### config.mk
export PLATFORM = ihp-sg13g2
export DESIGN_NAME = delay_buff
export DESIGN_NICKNAME = d
export VERILOG_FILES = /design/src/rtl/delay_buff_pkg.sv /design/src/rtl/delay_buff_stage.sv /design/src/rtl/delay_buff.sv
export SDC_FILE = /design/constraint.sdc
export NUM_CORES = 1
export LEC_CHECK = 0
export ABC_AREA = 0
export BUFFER_PORTS_ARGS = -buffer_cell sg13g2_buf_2
export CELL_PAD_IN_SITES_DETAIL_PLACEMENT = 1
export CELL_PAD_IN_SITES_GLOBAL_PLACEMENT = 1
export CORE_AREA = 20 20 83 86
export CTS_BUF_LIST = sg13g2_buf_4 sg13g2_buf_8
export DETAILED_ROUTE_END_ITERATION = 10
export DIE_AREA = 0 0 103 106
export PLACE_DENSITY = 0.53
export SKIP_CTS_REPAIR_TIMING = 1
export SYNTH_ARGS = -nofsm -noshare
export SYNTH_HDL_FRONTEND = slang
export SYNTH_SLANG_ARGS = --single-unit
### constraint.sdc
create_clock -name clk -period 0.9 [get_ports clk]
set_input_delay 0.045 -clock clk [delete_from_list [all_inputs] [get_ports clk]]
set_output_delay 0.045 -clock clk [all_outputs]
set_load 0.1 [all_outputs]
### src/rtl/delay_buff_pkg.sv
// Shared constants, width helper and stage record for the delay_buff line.
// Optional tap bus is enabled with DELAY_BUFF_TAPS_EN.
package delay_buff_pkg;

  localparam int unsigned DEF_WIDTH = 1;
  localparam int unsigned DEF_DEPTH = 4;

  // Default-width stage record; the top re-declares it at its own WIDTH.
  typedef struct packed {
    logic [DEF_WIDTH-1:0] data;
    logic                 valid;
  } stage_t;

  // Ceiling log2, usable in constant expressions.
  function automatic int unsigned clog2_fn(input int unsigned v);
    int unsigned r;
    r = 0;
    for (int unsigned i = 0; i < 32; i++) begin
      if ((64'(1) << i) < 64'(v)) r = i + 1;
    end
    return r;
  endfunction

endpackage

### src/rtl/delay_buff_stage.sv
// One delay-line stage: {data, valid} register with sync reset, flush and enable.
// Used by delay_buff irrespective of DELAY_BUFF_TAPS_EN.
module delay_buff_stage
  import delay_buff_pkg::*;
#(
  parameter type rec_t = delay_buff_pkg::stage_t
) (
  input  logic clk,
  input  logic rst_n,
  input  logic flush,
  input  logic en,
  input  rec_t d,
  output rec_t q
);

  rec_t stage_q;
  rec_t stage_d;

  // Flush wins over shift; otherwise hold.
  always_comb begin
    stage_d = stage_q;
    if (flush) begin
      stage_d = '0;
    end else if (en) begin
      stage_d = d;
    end
  end

  always_ff @(posedge clk) begin
    if (!rst_n) begin
      stage_q <= '0;
    end else begin
      stage_q <= stage_d;
    end
  end

  assign q = stage_q;

endmodule

### src/rtl/delay_buff.sv
// Stallable multi-stage delay line with runtime tap select and fill tracking.
// Define DELAY_BUFF_TAPS_EN to expose every stage on the flattened taps bus.
module delay_buff
  import delay_buff_pkg::*;
#(
  parameter  int unsigned WIDTH = DEF_WIDTH,
  parameter  int unsigned DEPTH = DEF_DEPTH,
  localparam int unsigned SW    = clog2_fn(DEPTH + 1)
) (
  input  logic             clk,
  input  logic             rst_n,
  input  logic             en,
  input  logic             flush,
  input  logic [WIDTH-1:0] in,
  input  logic             in_valid,
  input  logic [SW-1:0]    sel,
  output logic [WIDTH-1:0] out,
  output logic             out_valid,
  output logic             primed
`ifdef DELAY_BUFF_TAPS_EN
  ,
  output logic [WIDTH*DEPTH-1:0] taps
`endif
);

  typedef struct packed {
    logic [WIDTH-1:0] data;
    logic             valid;
  } stage_w_t;

  stage_w_t      st [DEPTH];
  logic [SW-1:0] cnt_q;
  logic [SW-1:0] cnt_d;
  logic [SW-1:0] sel_eff;

  for (genvar i = 0; i < DEPTH; i++) begin : g_stage
    stage_w_t d_i;

    if (i == 0) begin : g_head
      assign d_i = {in, in_valid};
    end else begin : g_body
      assign d_i = st[i-1];
    end

    delay_buff_stage #(
      .rec_t (stage_w_t)
    ) u_stage (
      .clk   (clk),
      .rst_n (rst_n),
      .flush (flush),
      .en    (en),
      .d     (d_i),
      .q     (st[i])
    );

`ifdef DELAY_BUFF_TAPS_EN
    assign taps[i*WIDTH +: WIDTH] = st[i].data;
`endif
  end

  // Fill counter: shifted cycles since reset/flush, saturating at DEPTH.
  always_comb begin
    cnt_d = cnt_q;
    if (flush) begin
      cnt_d = '0;
    end else if (en && (cnt_q != SW'(DEPTH))) begin
      cnt_d = cnt_q + SW'(1);
    end
  end

  always_ff @(posedge clk) begin
    if (!rst_n) begin
      cnt_q <= '0;
    end else begin
      cnt_q <= cnt_d;
    end
  end

  assign primed = (cnt_q == SW'(DEPTH));

  // Tap mux from registered stages only; out-of-range taps clamp to the deepest stage.
  always_comb begin
    sel_eff   = sel;
    out       = '0;
    out_valid = 1'b0;
    if ((sel == '0) || (sel > SW'(DEPTH))) begin
      sel_eff = SW'(DEPTH);
    end
    for (int unsigned i = 0; i < DEPTH; i++) begin
      if (sel_eff == SW'(i + 1)) begin
        out       = st[i].data;
        out_valid = st[i].valid;
      end
    end
  end

endmodule

== Word-level counts from Yosys, hierarchy flattened ==
Index checks and enable logic that the tools add are counted.
Cells by class
  mux-type cells: 9
  order comparisons: 1
  equal/unequal tests: 6
  reduce and logical (&&, ||, !) cells: 4
  $add $sub $neg: 1
  bitwise logic cells: 1
Operators by type and width (count)
  $mux W1: 8
  $eq A3 B2 Y1 const B: 2
  $eq A3 B3 Y1 const B: 2
  $add A3 B1 Y3 const B: 1
  $eq A3 B1 Y1 const B: 1
  $gt A3 B3 Y1 const B: 1
  $logic_not A3 Y1: 1
  $mux W3: 1
  $ne A3 B3 Y1 const B: 1
  $reduce_or A2 Y1: 1
  $logic_and A1 B1 Y1: 1
  $logic_or A1 B1 Y1: 1
  $not A1 Y1: 1
Storage, ports and cells
  input bits: 9
  logic and storage cells: 31
  output and inout bits: 3
  register bits: 11

== Depth between registers and ports, before layout ==
  word-level depth: 8
  mapped depth: 4
  gate-level depth less buffers: 3

== Modules after synthesis ==
From an unflattened synthesis, not the netlist that was laid out.
Second synthesis, totals
  cell total of the unflattened synthesis: 67
  area, all modules: 1055.8 µm²
Modules (own cells, without submodules)
  delay_buff_stage: cells an instance 10, area each 165.1 µm², instances 4
  delay_buff: cells an instance 27, area each 395.4 µm², instances 1

== Least setup slack after synthesis ==
OpenSTA, ideal clock, no wires.
  path kind: register to register
  start: register cnt_q[2]
  end: register cnt_q[0]
  arrival: 1.354 ns
  library setup time: 0.172 ns
  cell stages (with the launch flop): 4
  buffers on the path: 0
  data required time: 0.728 ns
  period minus slack after synthesis: 1.526 ns
  setup slack: -0.626 ns
  cell sequence: dfrbpq_1 -> inv_1 -> nor3_1 -> nor3_1
Between the ends
  longest elaborated chain between the ends: 2
Ends and longest elaborated chain
  start, declared: line delay_buff.sv:32  | logic [SW-1:0] cnt_q;
  start signal, assigned: line delay_buff.sv:75  | cnt_q <= cnt_d;
  $ne A3 B3 Y1: line delay_buff.sv:66  | end else if (en && (cnt_q != SW'(DEPTH))) begin
  $logic_and A1 B1 Y1: line delay_buff.sv:66
Every way passes these cells.
A chain may end at the register's enable or synchronous reset.

== Final worst setup path ==
  start: register g_stage[1].u_stage.stage_q, in the netlist g_stage[1].u_stage.q[0]
  end: output port out_valid
Between the ends
  longest elaborated chain between the ends: 3
Ends and longest elaborated chain
  start, declared: line delay_buff_stage.sv:16  | rec_t stage_q;
  start signal, assigned: line delay_buff_stage.sv:33  | stage_q <= stage_d;
  $mux W1 (3 in a row): line delay_buff.sv:90  | if (sel_eff == SW'(i + 1)) begin
  end, declared: line delay_buff.sv:18  | output logic out_valid,
Every way passes these cells.

==> run summary <==
worst skew pair latency - 0.17 ns
average size of a mapped cell - 16.6 um2
initial antenna violation count - 0
Clock Path Buffers - 2
initial core utilization - 28.1%
dpl ws - 0.125 ns
DR WL/cell - 20.2 um
vias in the first global route - 514
final worst-path cycle share - 101%
min Tclk post-route - 0.912 ns
Startpoint Class - flop
Critical Path Fanout Max - 2
H-tree lvl count - 1
Crit path arrival time - 0.87 ns
fillers - 288
largest net degree at the start of global routing - 9
Lkg Pwr - 150 nW
die area - 10900 um2
Hold WC Path Type - in -> reg
tap cells - 0
DRT antenna net count - 0
Netlist Area Pre-Place - 1060 um2
Unique masters post-synth - 17
Avg Vias per Cell - 5.08
Post-route DRC - 0
worst path cell trace - nor2b_1 -> a21oi_1 -> a221oi_1 -> buf_8
initial drt markers - 23
clk sinks - 11
core area - 3770 um2
Syn Inst Count - 64
CP Capture Type - output port
top_reg_cell synth - dfrbpq_1
clk root buf - buf_4
Max Freq - 1100 MHz
Die Y-Extent - 106 um
failing checks - negative setup slack
global-route wire length before repair - 3.08 mm
crit path setup slack, layout - -0.0118 ns
total congestion overflow - 0
area share of the largest cell type after synthesis - 50.8%
Clock transition at path regs - 0.05 ns
P&R area growth vs syn - 22.1%
width of the die - 103 um
FF+latch count, synth - 11
routability cong. - 0.489
antenna cells - 0
total CTS buffers - 3
Core Util, Final - 34.3%
Post-DP HPWL - 1.47 mm
post-route setup TNS - -0.0221 ns
Finished Layout Cells - 93
num rows - 16
relative slew slack - 91.4%
Max Cap Viol - 0
yosys warns - 1
Slew @ Worst Pin - 0.215 ns
highest-delay cell along the critical path - a221oi_1
final hold vios - 0
Yosys top cell by area - dfrbpq_1
CP Class - reg -> out
Slew Limit Fails - 0
placed standard-cell area - 1190 um2
Layout Nets - 103
most numerous cell in the Yosys netlist - dfrbpq_1
routed wire length - 1.88 mm
Pwr Density - 777 nW/um2
worst vdd ir - 0.00358 V
unrepaired setup endpoints after global routing - true
Vias - 472
most common library cells after synthesis - 11 x dfrbpq_1, 10 x a21oi_1, 10 x nand2b_1, 9 x nand2_1
I/O Buffers - 11
GR Util All Layers - 2.66%
share of cells above drive strength 1 - 18.3%
design area - 1300 um2
CTS tree - done
Bufs and invs on worst path - 1
final setup fails - 2
pins over their fanout limit - 0
total placed cells including tap cells - 86
Top Ports - 12
drt pass-1 iters - 2
status - finished with violations
Worst Path Required - 0.85 ns
sequential area share after synthesis - 50.8%
clk_skew - 0.00176 ns
ranking of synthesized cells by area - dfrbpq_1 51%, a21oi_1 8.5%, nand2b_1 8.5%
Top delay family on crit path - compound AO/OA/AOI/OAI gates
Max stage delay on crit path - 0.21 ns
## worst register-to-register path: cells and delay by family (launching register included)
| family | cells | stage delay (ns) |
|---|---|---|
| XOR/XNOR | 1 | 0.11 |
| AND/OR/NAND/NOR | 2 | 0.16 |
| flip-flops | 1 | 0.23 |
## state kept, by name, summed over array words and instances (netlist names)
| signal | flops |
|---|---|
| g_stage.u_stage.q | 8 |
| cnt_q | 3 |
## cells by family (layout without fill, tap and decap cells)
kind of cell,count (synthesis),after routing,share of synthesized area [%]
simple gates,29,29,22.9
compound gates,13,13,12.1
flops,11,11,50.8
buf+inv,7,26,9.40
xor+xnor,3,3,4.10
other cells,1,11,0.684
## path summary, 6_finish.rpt
kind | from | end | slack [ns] | cells past startpoint
worst max-delay path | g_stage[1].u_stage.q[0] | out_valid | -0.01 | 4
worst min-delay path | in_valid | g_stage[0].u_stage.q[0] | 0.05 | 3
worst max register to register | cnt_q[0] | cnt_q[2] | 0.29 | 3
worst min register to register | g_stage[2].u_stage.q[1] | g_stage[3].u_stage.q[1] | 0.32 | 2
## per-layer routing
metal | wire, um | global-route usage, %
Metal4 | 0 | 0
Metal3 | 863 | 4.71
Metal2 | 1010 | 6.11
Metal5 | 0 | 0
## cell type report
cell class | count | area (um2) | area share (%)
Clock inverter | 1 | 5.44 | 0.420
Sequential cell | 11 | 543 | 41.9
Tie cell | 11 | 79.8 | 6.16
Multi-Input combinational cell | 45 | 423 | 32.6
Inverter | 4 | 21.8 | 1.68
Timing Repair Buffer | 18 | 180 | 13.9
Clock buffer | 3 | 43.5 | 3.36
## cells in the final DEF (no fill, tap or decap)
cell type,count
tiehi,11
a21oi_1,10
nand2b_1,10
nand2_1,9
dfrbpq_1,9
buf_2,9
buf_1,7
inv_1,5
nor2b_1,3
nor3_1,3
buf_4,3
a221oi_1,2
nor2_1,2
xnor2_1,2
dfrbpq_2,2
buf_8,2
nor3_2,1
o21ai_1,1
xor2_1,1
nand3_1,1
## per-stage QoR
| stage | total power, mW | hold WS (ns) |
|---|---|---|
| 4_1_cts | 1.01 | 0.0506 |
| 3_3_place_gp | 0.762 | 0.227 |
| 6_report | 1.01 | 0.0538 |
| 5_1_grt | 1.04 | 0.0586 |
| 2_1_floorplan | 0.747 | 0.149 |
| 3_5_place_dp | 0.762 | 0.238 |
## power by group
part           switching [mW]  internal [mW]
clock                   0.116          0.126
combinational          0.0539         0.0387
sequential            0.00381          0.667
(Power assumes the default switching activity.)
